$ cat src/rtl/haar_lift_engine_if.sv
// -----------------------------------------------------------------------------
// haar_lift_engine_if
// Sample-pair bus between a source (master) and the Haar lifting engine (slave).
//   start      : input-valid, one pair per clock
//   mode       : 0 = forward, 1 = inverse (only honoured on a frame's first pair)
//   im11/im21  : input pair (forward: e/o, inverse: d/s)
//   x1/y1      : output pair (forward: d/s, inverse: e/o)
//   data_occur : x1/y1 valid
//   frame_done : last pair of a frame
//   sat_flag   : x1 or y1 was clamped
// -----------------------------------------------------------------------------
interface haar_lift_engine_if #(
  parameter int DW = 16
);
  logic                 start;
  logic                 mode;
  logic signed [DW-1:0] im11;
  logic signed [DW-1:0] im21;
  logic signed [DW-1:0] x1;
  logic signed [DW-1:0] y1;
  logic                 data_occur;
  logic                 frame_done;
  logic                 sat_flag;

  modport master (
    output start, mode, im11, im21,
    input  x1, y1, data_occur, frame_done, sat_flag
  );

  modport slave (
    input  start, mode, im11, im21,
    output x1, y1, data_occur, frame_done, sat_flag
  );
endinterface

$ cat src/rtl/haar_lift_engine.sv
// -----------------------------------------------------------------------------
// haar_lift_engine
// Two-stage pipelined integer Haar lifting engine, one sample pair per clock.
//   Forward: d = o - e;          s = e + (d >>> 1)
//   Inverse: e = s - (d >>> 1);  o = d + e
// Internal arithmetic is DW+2 bits signed; results clamp to DW bits at the
// output only. Mode is sampled on the first pair of each FRAME_LEN-pair frame.
// Ports:
//   clk   : rising-edge clock
//   reset : asynchronous active-low reset
//   bus   : haar_lift_engine_if.slave (inputs start/mode/im11/im21,
//           outputs x1/y1/data_occur/frame_done/sat_flag)
// -----------------------------------------------------------------------------
module haar_lift_engine #(
  parameter int DW        = 16,
  parameter int FRAME_LEN = 4096
) (
  input  logic               clk,
  input  logic               reset,
  haar_lift_engine_if.slave  bus
);

  localparam int IW = DW + 2;
  localparam int CW = $clog2(FRAME_LEN);
  localparam logic [CW-1:0] LAST_CNT = CW'(FRAME_LEN - 1);
  localparam logic signed [IW-1:0] MAX_V = {3'b000, {(DW-1){1'b1}}};
  localparam logic signed [IW-1:0] MIN_V = {3'b111, {(DW-1){1'b0}}};

  typedef enum logic {ST_FWD = 1'b0, ST_INV = 1'b1} state_t;

  state_t                r_state;
  logic [CW-1:0]         r_cnt;

  // Stage 1: first-equation result plus the im11 operand (e in forward,
  // d in inverse), which is exactly what the second equation needs.
  logic                  r_s1_valid;
  logic                  r_s1_last;
  logic                  r_s1_inv;
  logic signed [IW-1:0]  r_s1_a;
  logic signed [IW-1:0]  r_s1_b;

  // Stage 2: registered outputs.
  logic signed [DW-1:0]  r_x1;
  logic signed [DW-1:0]  r_y1;
  logic                  r_data_occur;
  logic                  r_frame_done;
  logic                  r_sat_flag;

  logic                  w_first;
  logic                  w_last;
  logic                  w_inv;
  logic signed [IW-1:0]  w_im11;
  logic signed [IW-1:0]  w_im21;
  logic signed [IW-1:0]  w_first_res;
  logic signed [IW-1:0]  w_second_res;
  logic                  w_x_sat;
  logic                  w_y_sat;

  function automatic logic signed [DW-1:0] clamp(input logic signed [IW-1:0] v);
    if (v > MAX_V)      return MAX_V[DW-1:0];
    else if (v < MIN_V) return MIN_V[DW-1:0];
    else                return v[DW-1:0];
  endfunction

  assign w_first = (r_cnt == '0);
  assign w_last  = (r_cnt == LAST_CNT);
  // The first pair of a frame already runs in the mode presented with it.
  assign w_inv   = w_first ? bus.mode : (r_state == ST_INV);
  assign w_im11  = {{2{bus.im11[DW-1]}}, bus.im11};
  assign w_im21  = {{2{bus.im21[DW-1]}}, bus.im21};

  // NOTE: every signal assigned in always_comb gets a default first, so no
  // path can leave it unassigned and infer a latch.
  always_comb begin
    w_first_res  = w_im21 - w_im11;
    w_second_res = r_s1_b + (r_s1_a >>> 1);
    if (w_inv)    w_first_res  = w_im21 - (w_im11 >>> 1);
    if (r_s1_inv) w_second_res = r_s1_b + r_s1_a;
  end

  assign w_x_sat = (r_s1_a > MAX_V) || (r_s1_a < MIN_V);
  assign w_y_sat = (w_second_res > MAX_V) || (w_second_res < MIN_V);

  // NOTE: sequential state uses non-blocking assignments so every register
  // samples the pre-edge values, independent of statement order.
  always_ff @(posedge clk or negedge reset) begin
    if (!reset) begin
      r_state      <= ST_FWD;
      r_cnt        <= '0;
      r_s1_valid   <= 1'b0;
      r_s1_last    <= 1'b0;
      r_s1_inv     <= 1'b0;
      r_s1_a       <= '0;
      r_s1_b       <= '0;
      r_x1         <= '0;
      r_y1         <= '0;
      r_data_occur <= 1'b0;
      r_frame_done <= 1'b0;
      r_sat_flag   <= 1'b0;
    end else begin
      r_s1_valid <= bus.start;
      if (bus.start) begin
        r_cnt     <= w_last ? '0 : r_cnt + CW'(1);
        if (w_first) r_state <= bus.mode ? ST_INV : ST_FWD;
        r_s1_last <= w_last;
        r_s1_inv  <= w_inv;
        r_s1_a    <= w_first_res;
        r_s1_b    <= w_im11;
      end

      // Bubbles leave x1/y1 holding the last valid pair.
      r_data_occur <= r_s1_valid;
      r_frame_done <= r_s1_valid & r_s1_last;
      r_sat_flag   <= r_s1_valid & (w_x_sat | w_y_sat);
      if (r_s1_valid) begin
        r_x1 <= clamp(r_s1_a);
        r_y1 <= clamp(w_second_res);
      end
    end
  end

  assign bus.x1         = r_x1;
  assign bus.y1         = r_y1;
  assign bus.data_occur = r_data_occur;
  assign bus.frame_done = r_frame_done;
  assign bus.sat_flag   = r_sat_flag;

endmodule
$ cat src/flat_wrapper.sv
// flat-port wrapper written by rule: the top's interface ports become plain ports
module haar_lift_engine_flat 
#(
  parameter int DW        = 16,
  parameter int FRAME_LEN = 4096
)
  (clk, reset, bus_start, bus_mode, bus_im11, bus_im21, bus_x1, bus_y1, bus_data_occur, bus_frame_done, bus_sat_flag);
  haar_lift_engine_if #(.DW(DW)) bus_i ();
  input  logic clk;
  input  logic reset;
  input wire logic [$bits(bus_i.start)-1:0] bus_start;
  input wire logic [$bits(bus_i.mode)-1:0] bus_mode;
  input wire logic [$bits(bus_i.im11)-1:0] bus_im11;
  input wire logic [$bits(bus_i.im21)-1:0] bus_im21;
  output wire logic [$bits(bus_i.x1)-1:0] bus_x1;
  output wire logic [$bits(bus_i.y1)-1:0] bus_y1;
  output wire logic [$bits(bus_i.data_occur)-1:0] bus_data_occur;
  output wire logic [$bits(bus_i.frame_done)-1:0] bus_frame_done;
  output wire logic [$bits(bus_i.sat_flag)-1:0] bus_sat_flag;
  assign bus_i.start = bus_start;
  assign bus_i.mode = bus_mode;
  assign bus_i.im11 = bus_im11;
  assign bus_i.im21 = bus_im21;
  assign bus_x1 = bus_i.x1;
  assign bus_y1 = bus_i.y1;
  assign bus_data_occur = bus_i.data_occur;
  assign bus_frame_done = bus_i.frame_done;
  assign bus_sat_flag = bus_i.sat_flag;
  haar_lift_engine #(.DW(DW), .FRAME_LEN(FRAME_LEN)) u_core (.clk(clk), .reset(reset), .bus(bus_i));
endmodule
$ cat config.mk
export PLATFORM = asap7
export DESIGN_NAME = haar_lift_engine_flat
export DESIGN_NICKNAME = d
export VERILOG_FILES = /design/src/rtl/haar_lift_engine_if.sv /design/src/rtl/haar_lift_engine.sv /design/src/flat_wrapper.sv
export SDC_FILE = /design/constraint.sdc
export NUM_CORES = 1
export LEC_CHECK = 0
export CAP_MARGIN = 20
export CORE_ASPECT_RATIO = 0.75
export CORE_MARGIN = 1
export CORE_UTILIZATION = 30
export CORNER = BC
export DETAILED_ROUTE_END_ITERATION = 16
export DONT_BUFFER_PORTS = 1
export PLACE_DENSITY = 0.46
export RECOVER_POWER = 25
export REMOVE_ABC_BUFFERS = 1
export SKIP_CTS_REPAIR_TIMING = 1
export SLEW_MARGIN = 0
export SYNTH_ARGS = -nofsm -noshare
export SYNTH_HDL_FRONTEND = slang
export SYNTH_SLANG_ARGS = --single-unit
$ cat constraint.sdc
# times in ps, capacitances in fF
create_clock -name clk -period 860 [get_ports clk]
set_input_delay 43 -clock clk [delete_from_list [all_inputs] [get_ports clk]]
set_output_delay 43 -clock clk [all_outputs]
set_load 2 [all_outputs]
==> Word-level counts from Yosys, hierarchy flattened <==
Index checks and enable logic that the tools add are counted.
{ "totals": {"register_bits": 85, "output_inout_bits": 35, "word_cells": 38} }
{ "op_classes": {"add_sub_neg": 5, "order_cmp": 4, "eq_ne": 1, "mux": 9, "bitwise": 3, "n_reduce_logical": 4} }
{ "op_table": {"columns": ["operator", "count"], "rows": [
  ["two-way mux 16 bit", 4],
  ["greater-than comparator 18 x 16 -> 1 bit (second input constant)", 2],
  ["less-than comparator 18 x 16 -> 1 bit (second input constant)", 2],
  ["two-way mux 18 bit", 2],
  ["adder 16 x 17 -> 18 bit", 1],
  ["adder 16 x 18 -> 18 bit", 1],
  ["subtractor 16 x 15 -> 17 bit", 1],
  ["subtractor 16 x 16 -> 17 bit", 1],
  ["adder 12 x 1 -> 12 bit (second input constant)", 1],
  ["equality test 12 bit (second input constant)", 1],
  ["logical NOT 12 bit", 1],
  ["two-way mux 12 bit", 1],
  ["bitwise AND 1 bit", 2],
  ["logical OR 1 bit", 2],
  ["two-way mux 1 bit", 2],
  ["AND reduction 2 bit", 1],
  ["OR 1 bit", 1]
]} }

==> Longest topological paths before layout <==
Gate-level depths: netlist of the first run.
{ "logic_depth": {"ltp_word": 6, "ltp_mapped": 20, "mapped_depth_nobuf": 16} }

==> Least setup slack after synthesis of the first run <==
No wires, ideal clock.
{ "synth_timing": {"path_kind": "register to register", "startpoint": "register u_core.r_s1_inv", "endpoint": "register u_core.r_y1[10], in the netlist u_core.bus.y1[10]", "setup_time_ps": 7.6, "arrival_ps": 449.9, "path_slack_ps": 402.5, "stages_incl_launch_ff": 21, "period_less_slack_ps": 457.5, "path_cell_list": "DFFASRHQNx1 > BUFx4f > BUFx2 > AND2x2 > AO21x1 > NOR2x1 > FAx1 > OA21x2 > OA211x2 > AO21x1 > AO21x1 > AO22x1 > AND2x2 > MAJx2 > MAJx2 > FAx1 > AO21x1 > BUFx3 > BUFx4f > NAND2x1 > AOI22x1"} }
{ "synth_via": {"elab_chain_len": 4, "elab_cells_between_ends": 5, "classes_between": "order compare: 2; mux: 3"} }
{ "synth_rtl": {"columns": ["element", "line", "rtl"], "rows": [
  ["start: declaration", "haar_lift_engine.sv:38", "logic r_s1_inv;"],
  ["start signal: assignment", "haar_lift_engine.sv:106", "r_s1_inv <= w_inv;"],
  ["two-way mux 18 bit *", "haar_lift_engine.sv:78", "if (r_s1_inv) w_second_res = r_s1_b + r_s1_a;"],
  ["less-than comparator 18 x 16 -> 1 bit", "haar_lift_engine.sv:61", "else if (v < MIN_V) return MIN_V[DW-1:0];"],
  ["two-way mux 16 bit", "haar_lift_engine.sv:61", null],
  ["two-way mux 16 bit *", "haar_lift_engine.sv:60", "if (v > MAX_V) return MAX_V[DW-1:0];"],
  ["end signal: assignment", "haar_lift_engine.sv:117", "r_y1 <= clamp(w_second_res);"],
  ["end: declaration", "haar_lift_engine.sv:44", "logic signed [DW-1:0] r_y1;"]
]} }
Mark *: on every way between the ends. The rest lies on a longest branch, timed or not.
A chain may end at the register's enable or synchronous reset.

==> Final worst setup path of the first run <==
{ "layout_timing": {"startpoint": "register u_core.r_s1_inv", "endpoint": "register u_core.r_y1[1], in the netlist u_core.bus.y1[1]"} }
Same word-level chain as after synthesis.

==> results of run 1 <==
area by class of cell:
class	instances	area (sq um)
clock buffers	13	1.79
clock inverters	3	0.277
fillers	1643	224
inverters	85	3.73
multi-input cells	550	62.0
flip-flops and latches	84	31.8
well taps	116	3.38
tie cells	84	3.67
repair buffers	16	1.20
layout by cell type (no fill, tap or decap), drive strengths merged, types with 2 or more instances in the layout:
cell type and instances:
AOI22 15, BUF 29, AND5 2, OAI21 11, AOI21 10, OR2 17, NOR2 28, OR3 32
AO221 4, MAJ 11, AND2 47, NAND2 45, OA21 50, OA211 16, XNOR2 40, TIEHI 84
DFFASRHQN 84, AO211 3, AOI211 23, AOI221 4, OR5 2, AND3 38, AND4 9, AO32 6
OAI22 3, OA31 3, FA 4, XOR2 27, AO21 86, AO31 3, OR4 2, INV 88
NAND3 5
per-layer routing:
| metal | vias to the layer above | part of all wire |
|---|---|---|
| M1 | 2663 | - |
| M2 | 3920 | 0.51 |
| M3 | 261 | 0.39 |
| M4 | 42 | 0.064 |
| M5 | 0 | 0.030 |
| M6 | 0 | 0 |
| M7 | - | 0 |
per-stage QoR:
stage / instances / util
2_1_floorplan: 803 / -
3_3_place_gp: 921 / 0.315
3_5_place_dp: 921 / 0.315
4_1_cts: 937 / 0.321
5_1_grt: 951 / 0.325
6_report: 951 / 0.325
flip-flops by register name, summed over array words and instances (netlist names):
| register | flops |
|---|---|
| u_core.bus.x1 | 16 |
| u_core.bus.frame_done | 1 |
| u_core.bus.data_occur | 1 |
| u_core.r_s1_last | 1 |
| u_core.r_s1_valid | 1 |
| u_core.r_s1_a | 17 |
| u_core.r_s1_b | 16 |
| u_core.bus.y1 | 16 |
| u_core.r_cnt | 12 |
| u_core.r_s1_inv | 1 |
| u_core.bus.sat_flag | 1 |
| u_core.r_state | 1 |
kinds of logic after synthesis:
family | after synthesis | share of synthesized area
AOI/OAI and AO/OA | 240 | 0.277
and+or+nand+nor | 228 | 0.204
buffers and inverters | 139 | 0.0779
DFF | 84 | 0.313
xor gates and xnor gates | 67 | 0.106
adders and majority gates | 15 | 0.0222
other | 1 | 0.000430
worst max-delay path by stage:
stage,endpoint,slack [ps],cells after the start,start
final,u_core.bus.y1[1],259,16,u_core.r_s1_inv
after global routing,u_core.bus.y1[1],240,16,u_core.r_s1_inv
after CTS,u_core.bus.y1[1],256,16,u_core.r_s1_inv
after detailed placement,u_core.bus.y1[1],259,16,u_core.r_s1_inv
after global placement,u_core.bus.y1[1],264,16,u_core.r_s1_inv
after floorplan,u_core.bus.y1[1],311,16,u_core.r_s1_inv
power breakdown:
part	total, uW	leakage, uW	switching, uW	internal [uW]
Combinational	276	0.0457	133	143
Sequential	231	0.00992	46.4	185
Clock	110	0.00173	54.5	56.0
Total	617	0.0573	234	383
==> results_dict.tcl, run 1 <==
set metrics [dict create \
    pre_cts_ws_ps 259 \
    drv_slew 42 \
    reg2regPathDepth 16 \
    tns_ps 0 \
    crit_path_max_incr_delay_ps 114 \
    fin_ws_ps 259 \
    critical-path-top-delay-family "compound AO/OA/AOI/OAI gates" \
    grt_pass1_wl_mm 3.32 \
    status "finished with violations" \
    rr_endpoint "u_core.bus.y1[1]" \
    cts_made_buffers 9 \
    drcViolationCount 0 \
    synth.most_common_cell "AO21x1" \
    hold_class "input port to flop" \
    cp.arrival_ps 647 \
    start_util 0.306 \
    setup.worst_path.class "flop to flop" \
    seq_area_frac_synth 0.313 \
    synth_seq_cells 84 \
    cts_tree "done" \
    dieHeight_um 18.0 \
    irDropWorstVdd_mv 1.70 \
    clock_skew_ps 4.45 \
    ys.flop_type "DFFASRHQNx1" \
    cp.buffers_inverters 1 \
    clock_tree.root_cell "BUFx4" \
    final_area_sq_um 108 \
    path_common_cell "AO21x1" \
    nNetsFinal 870 \
    cp-end-kind "flop" \
    min_from "bus_start" \
    wl_m3_um 865 \
    yosysTopAreaCell "DFFASRHQNx1" \
    grt_max_degree 85 \
    finalWirelength_mm 2.20 \
    gp_congestion 0.530 \
    portBuffers 0 \
    ys_types 45 \
    postPlaceCellArea_sq_um 105 \
    start_kind "flop" \
    use_m2 0.182 \
    path_max_fanout 34 \
    p_leak_uw 0.0573 \
    finalCritPeriodShare 0.699 \
    syn_inst 774 \
    setup_viol 0 \
    violations "max-slew violations" \
    tightest_slew_ps 375 \
    hpwl_mm 1.61 \
    first_global_vias 5866 \
    async_reset_ff_frac 1.00 \
    finalPower_uw 617 \
    core_area_sq_um 332 \
    synth_top_area_frac 0.313 \
    syn_area_sq_um 102 \
    grtUsagem4 0.0182 \
    grt_use_m3 0.0931 \
    m2Wirelength_mm 1.13 \
    worstSkewPairLatency_ps 50 \
    area_growth_pct 5.97 \
    rr_startpoint "u_core.r_s1_inv" \
    min_path_cells 1 \
    fin_crit_ps 601 \
    synth_commonest_cells "AO21x1 (85), DFFASRHQNx1 (84), INVx1 (84), OA21x2 (50), AND2x2 (47)" \
    htreeDepth 3 \
    wl_m4_um 142 \
    maxCapViolCount 0 \
    via_count 6886 \
    yosys_warnings 1 \
    crit_required_ps 906 \
    drive_above_1_share 0.304 \
    cts.sinks 84 \
    holdPathEnd "u_core.r_s1_b[0]" \
    track_usage 0.0624 \
    avgViaCountPerCell 7.24 \
    dr.pass1.iters 4 \
    maxSlewHeadroom -0.171 \
    rsz0062_at_grt "no" \
    reg2reg_slack_ps 259 \
    fin_hold_ws_ps 3.47 \
    hold_viol_final 0 \
    power.density_nw_per_um2 5720 \
    die_x_um 23.3 \
    io_pins 71 \
    antenna_cells 0 \
    wl_per_cell_um 2.32 \
    num_rows 58 \
    synthTopCellsByArea "DFFASRHQNx1 (31%), AO21x1 (7.3%), XNOR2x2 (6.1%)" \
    fmax_ghz 1.66 \
    cts_buffer_depth 2 \
    drt_iter0_drc 192 \
    syn_avg_cell_area_sq_um 0.132 \
    gr-total-overflow 0 \
    die-area_sq_um 418 \
    crit_path_cell_trace "INVx2, AO21x1, NOR2x1, FAx1, OA21x2, OA211x2, AO21x1, AO21x1, AO22x1, AND2x2, MAJx2, MAJx2, FAx1, AO21x1, OA211x2, AO21x1" \
    critPathSlowestCell "DFFASRHQNx1" \
    path_clk_slew_ps 23 \
    grt-busiest-layer "M2" \
    final_antenna_net_count 0 \
]
(Power assumes the default switching activity.)
==> inputs of run 2 (changes only) <==
- PLACE_DENSITY: 0.46 -> 0.48
- clock period: 860 -> 520 ps (I/O delays scaled with it)
==> run 2 against run 1 <==
  * The flow now finishes without violations
  * Final area grew 2.7%
  * Critical path depth grew 1
  * Clock power grew 45%
  * Die area is the same
  * Combinational power grew 69%
  * Utilization grew 0.89 points
  * Non-clock buffer count grew 43
  * Global-route usage shrank 0.083 points
  * Maximum frequency grew 27%
  * Clock-buffer cell count shrank 1
  * First-iteration DRC count grew 24%
  * Critical path type unchanged
  * Highest routed layer unchanged
==> results_dict.tcl, run 2 (same netlist as run 1, synthesis figures left out) <==
set metrics [dict create \
    status "completed" \
    track_usage 0.0615 \
    grt_max_degree 85 \
    num_rows 58 \
    core_area_sq_um 332 \
    crit_path_cell_trace "BUFx3, AND2x2, AO21x1, NOR2x1, FAx1, OA21x2, OA211x2, AO21x1, AO21x1, AO22x1, AND2x2, MAJx2, MAJx2, FAx1, OA21x2, NOR2x1, AOI22x1" \
    clock_skew_ps 3.77 \
    final_common_cell "AO21x1" \
    pre_cts_ws_ps 51.7 \
    cp.depth 17 \
    crit_required_ps 554 \
    io_pins 71 \
    nNetsFinal 913 \
    via_count 7070 \
    hold_viol_final 0 \
    grt_pass1_wl_mm 3.31 \
    die-area_sq_um 418 \
    setup.worst_path.class "flop to flop" \
    dieHeight_um 18.0 \
    worstSkewPairLatency_ps 49 \
    hold_class "input port to flop" \
    regMostFlops "u_core.r_s1_a" \
    drt_iter0_drc 239 \
    crit_path_max_incr_delay_ps 59 \
    finalCritPeriodShare 0.909 \
    final_antenna_net_count 0 \
    area_growth_pct 8.88 \
    largest_register_ffs 17 \
    rsz0062_at_grt "no" \
    setup_viol 0 \
    final_cell_mix "AO21x1 (85), INVx1 (84), DFFASRHQNx1 (84), TIEHIx1 (84), BUFx2 (51)" \
    antenna_cells 0 \
    start_kind "flop" \
    htreeDepth 3 \
    maxCapViolCount 0 \
    gr-total-overflow 0 \
    cts_buffer_depth 2 \
    cts_tree "done" \
    irDropWorstVdd_mv 2.86 \
    cts.sinks 84 \
    avgViaCountPerCell 7.11 \
    dr.pass1.iters 4 \
    drive_above_1_share 0.338 \
    cp.buffers_inverters 1 \
    start_util 0.306 \
    p_leak_uw 0.0594 \
    first_global_vias 5997 \
    finalPower_uw 1010 \
    portBuffers 0 \
    maxSlewHeadroom 0.0840 \
    path_max_fanout 14 \
    cts_made_buffers 9 \
    tns_ps 0 \
    wl_per_cell_um 2.24 \
    fin_ws_ps 47.4 \
    hpwl_mm 1.60 \
    drv_slew 0 \
    path_common_cell "AO21x1" \
    reg2regPathDepth 17 \
    path_clk_slew_ps 20 \
    critPathSlowestCell "DFFASRHQNx1" \
    power.density_nw_per_um2 9080 \
    cp.arrival_ps 506 \
    cp-end-kind "flop" \
    die_x_um 23.3 \
    drcViolationCount 0 \
    finalWirelength_mm 2.23 \
    fmax_ghz 2.12 \
    gp_congestion 0.527 \
    clock_tree.root_cell "BUFx4" \
    fillers 1630 \
    fin_crit_ps 473 \
    min_path_cells 3 \
    critical-path-top-delay-family "compound AO/OA/AOI/OAI gates" \
    tightest_slew_ps 293 \
]
run 2: cell types whose count changed in the layout (fill, tap and decap cells not counted):
cell,before,now
BUFx12,3,0
BUFx2,14,51
BUFx3,2,8
BUFx6f,0,1
BUFx8,1,2
INVx4,2,1
INVx5,1,3
run 2: power by group:
| group | total (uW) | switching [uW] | internal [uW] | leakage, uW |
|---|---|---|---|---|
| sequential | 380 | 74.8 | 305 | 0.00992 |
| combinational | 467 | 225 | 242 | 0.0481 |
| clock | 159 | 92.2 | 67.0 | 0.00134 |
run 2: metrics by stage:
stage / instances / util / hold WS [ps] / instance area, sq um
2_1_floorplan: 803 / - / 9.10 / 101
3_3_place_gp: 928 / 0.317 / 17.2 / 105
3_5_place_dp: 928 / 0.317 / 16.6 / 105
4_1_cts: 944 / 0.322 / -45.7 / 107
5_1_grt: 994 / 0.333 / -0.197 / 111
6_report: 994 / 0.333 / 1.49 / 111
run 2: final timing paths:
check	start	to	slack (ps)
min	bus_im11[10]	u_core.r_s1_b[10]	1
max in group asynchronous	reset	u_core.r_cnt[8]	402
min reg2reg	u_core.bus.y1[7]	u_core.bus.y1[7]	38
min in group asynchronous	reset	u_core.r_cnt[2]	43
max reg2reg	u_core.r_s1_inv	u_core.bus.y1[3]	47
max	u_core.r_s1_inv	u_core.bus.y1[3]	47
run 2: area by class of cell:
cell class,count,area (sq um),share of cell area
inverter,85,3.73,0.0337
clock inverter,4,0.394,0.00355
sequential,84,31.8,0.287
multi-input combinational,550,62.0,0.559
tap,116,3.38,0.0305
tie,84,3.67,0.0332
clock buffer,12,1.34,0.0121
timing repair buffer,59,4.49,0.0405
run 2: per-layer routing:
| layer | global-route usage | routed length, um | vias to the layer above |
|---|---|---|---|
| M1 | - | - | 2749 |
| M2 | 0.178 | 1120 | 4019 |
| M3 | 0.0939 | 904 | 260 |
| M4 | 0.0173 | 148 | 42 |
| M5 | 0.0170 | 54 | 0 |
| M6 | 0 | 0 | 0 |
| M7 | 0 | 0 | - |
run 2: tightest hold or removal path, stage by stage:
cell    delay, ps
BUFx2          11
AND2x2         14
AO21x1         12
==> inputs of run 3 (changes only) <==
- PLACE_DENSITY: 0.48 -> unset
- PLACE_DENSITY_LB_ADDON: unset -> 0.15
- clock period: 520 -> 450 ps (I/O delays scaled with it)
==> run 3 against run 2 <==
  * Critical path depth increased by 1
  * Global-route usage rose by 0.29 points
  * Maximum frequency is 8.4% higher
  * Largest power group unchanged
  * Largest cell class unchanged
  * Non-clock buffer count up 21
  * Clock power up 10%
  * Final area increased by 1.7%
  * Utilization rose by 0.57 points
==> results_dict.tcl, run 3 (same netlist as run 1, synthesis figures left out) <==
set metrics [dict create \
    placed_cells 938 \
    cp-end-kind "flop" \
    cts_buffer_depth 2 \
    track_usage 0.0644 \
    irDropWorstVdd_mv 2.95 \
    crit_required_ps 486 \
    drv_slew 0 \
    rsz0062_at_grt "yes" \
    hold_viol_final 0 \
    dieHeight_um 18.0 \
    first_global_vias 5929 \
    power.switching_uw 460 \
    hold_class "input port to flop" \
    clock_tree.root_cell "BUFx4" \
    crit_path_cell_trace "BUFx6f, AND2x2, AO21x1, NOR2x1, FAx1, OA21x2, OA211x2, AO21x1, AO21x1, AO22x1, AND2x2, MAJx2, MAJx2, FAx1, AO21x1, BUFx6f, AND3x1, AO221x1" \
    power.density_nw_per_um2 10400 \
    seq_power_share 0.368 \
    drive_above_1_share 0.354 \
    maxCapViolCount 0 \
    setup_viol 0 \
    finalCritPeriodShare 0.969 \
    combPwrFrac 0.482 \
    fin_cells 1015 \
    worstSkewPairLatency_ps 50 \
    cts.sinks 84 \
    tightest_slew_ps 292 \
    antenna_cells 0 \
    cts_made_buffers 9 \
    start_util 0.306 \
    regMostFlops "u_core.r_s1_a" \
    num_rows 58 \
    path_max_fanout 15 \
    io_pins 71 \
    gr-total-overflow 0 \
    critPathSlowestCell "DFFASRHQNx1" \
    path_common_cell "AO21x1" \
    setup.worst_path.class "flop to flop" \
    final_area_sq_um 113 \
    largest_register_ffs 17 \
    grt_pass1_wl_mm 3.42 \
    fmax_ghz 2.29 \
    dr.pass1.iters 4 \
    power.share.switching 0.393 \
    nNetsFinal 934 \
    postPlaceCellArea_sq_um 107 \
    cp.arrival_ps 472 \
    p_int_uw 711 \
    wl_per_cell_um 2.30 \
    clock_skew_ps 4.18 \
    die_x_um 23.3 \
    p_leak_uw 0.0613 \
    hpwl_mm 1.66 \
    drt_iter0_drc 229 \
    area_growth_pct 10.7 \
    maxSlewHeadroom 0.0871 \
    status "completed" \
    clock_power_share 0.150 \
    start_kind "flop" \
    drcViolationCount 0 \
    via_count 7233 \
    final_antenna_net_count 0 \
    fin_crit_ps 436 \
    crit_path_max_incr_delay_ps 53 \
    grt_max_degree 85 \
    path_clk_slew_ps 20 \
    cts_tree "done" \
    avgViaCountPerCell 7.13 \
    die-area_sq_um 418 \
    gp_congestion 0.521 \
    final_common_cell "AO21x1" \
    core_area_sq_um 332 \
    finalWirelength_mm 2.33 \
    final_cell_mix "AO21x1 (85), INVx1 (84), DFFASRHQNx1 (84), TIEHIx1 (84), BUFx2 (57)" \
    portBuffers 0 \
    htreeDepth 3 \
]
[run 3: changes by cell type in the layout (fill, tap and decap cells not counted), sizes merged]
cell | previous run | this run
INV | 89 | 90
BUF | 71 | 91
[run 3: worst paths after layout]
path                       depth (start not counted)  slack, ps             start                 to
max reg2reg                                       18         14   u_core.r_s1_inv  u_core.bus.y1[14]
max in group asynchronous                          4        340             reset    u_core.r_cnt[0]
max                                               18         14   u_core.r_s1_inv  u_core.bus.y1[14]
min reg2reg                                        1         38  u_core.bus.y1[7]   u_core.bus.y1[7]
min in group asynchronous                          3         42             reset    u_core.r_cnt[3]
min                                                4          3      bus_im11[15]  u_core.r_s1_a[16]
[run 3: cell type report]
type | instances | area, sq um
Sequential cell | 84 | 31.8
Clock buffer | 11 | 1.17
Tap cell | 116 | 3.38
Timing Repair Buffer | 80 | 6.53
Tie cell | 84 | 3.67
Inverter | 85 | 3.73
Fill cell | 1682 | 220
Multi-Input combinational cell | 550 | 62.0
Clock inverter | 5 | 0.423
[run 3: critical path: cells and delay by family, from the launching register on]
family,cells,cell delay (ps)
DFF,1,53
adders and majority gates,4,97
buffers and inverters,2,41
and+or+nand+nor,4,64
AOI/OAI and AO/OA,8,165
[run 3: routing by layer]
| metal | wire [um] | global-route usage |
|---|---|---|
| M3 | 955 | 0.0978 |
| M2 | 1190 | 0.188 |
| M5 | 47 | 0.0170 |
| M4 | 139 | 0.0183 |
| M7 | 0 | 0 |
| M6 | 0 | 0 |
[run 3: power by group through the flow]
| stage | Sequential, uW | Clock, uW | Combinational (uW) |
|---|---|---|---|
| 2_1_floorplan | 436 | 0 | 479 |
| 3_3_place_gp | 440 | 0 | 544 |
| 3_5_place_dp | 439 | 0 | 546 |
| 4_1_cts | 431 | 180 | 547 |
| 5_1_grt | 438 | 187 | 596 |
| 6_report | 432 | 175 | 565 |
[run 3: through the flow]
step | setup WS, ps | utilization | total power [uW] | hold slack, ps | setup TNS, ps
4_1_cts | 9.10 | 0.325 | 1160 | -47.4 | 0
5_1_grt | -1.76 | 0.339 | 1220 | 1.03 | -1.76
2_1_floorplan | -99.4 | - | 915 | 5.60 | -1252
3_3_place_gp | 14.9 | 0.321 | 984 | 13.8 | 0
3_5_place_dp | 12.6 | 0.321 | 985 | 13.8 | 0
6_report | 13.8 | 0.339 | 1170 | 2.87 | 0
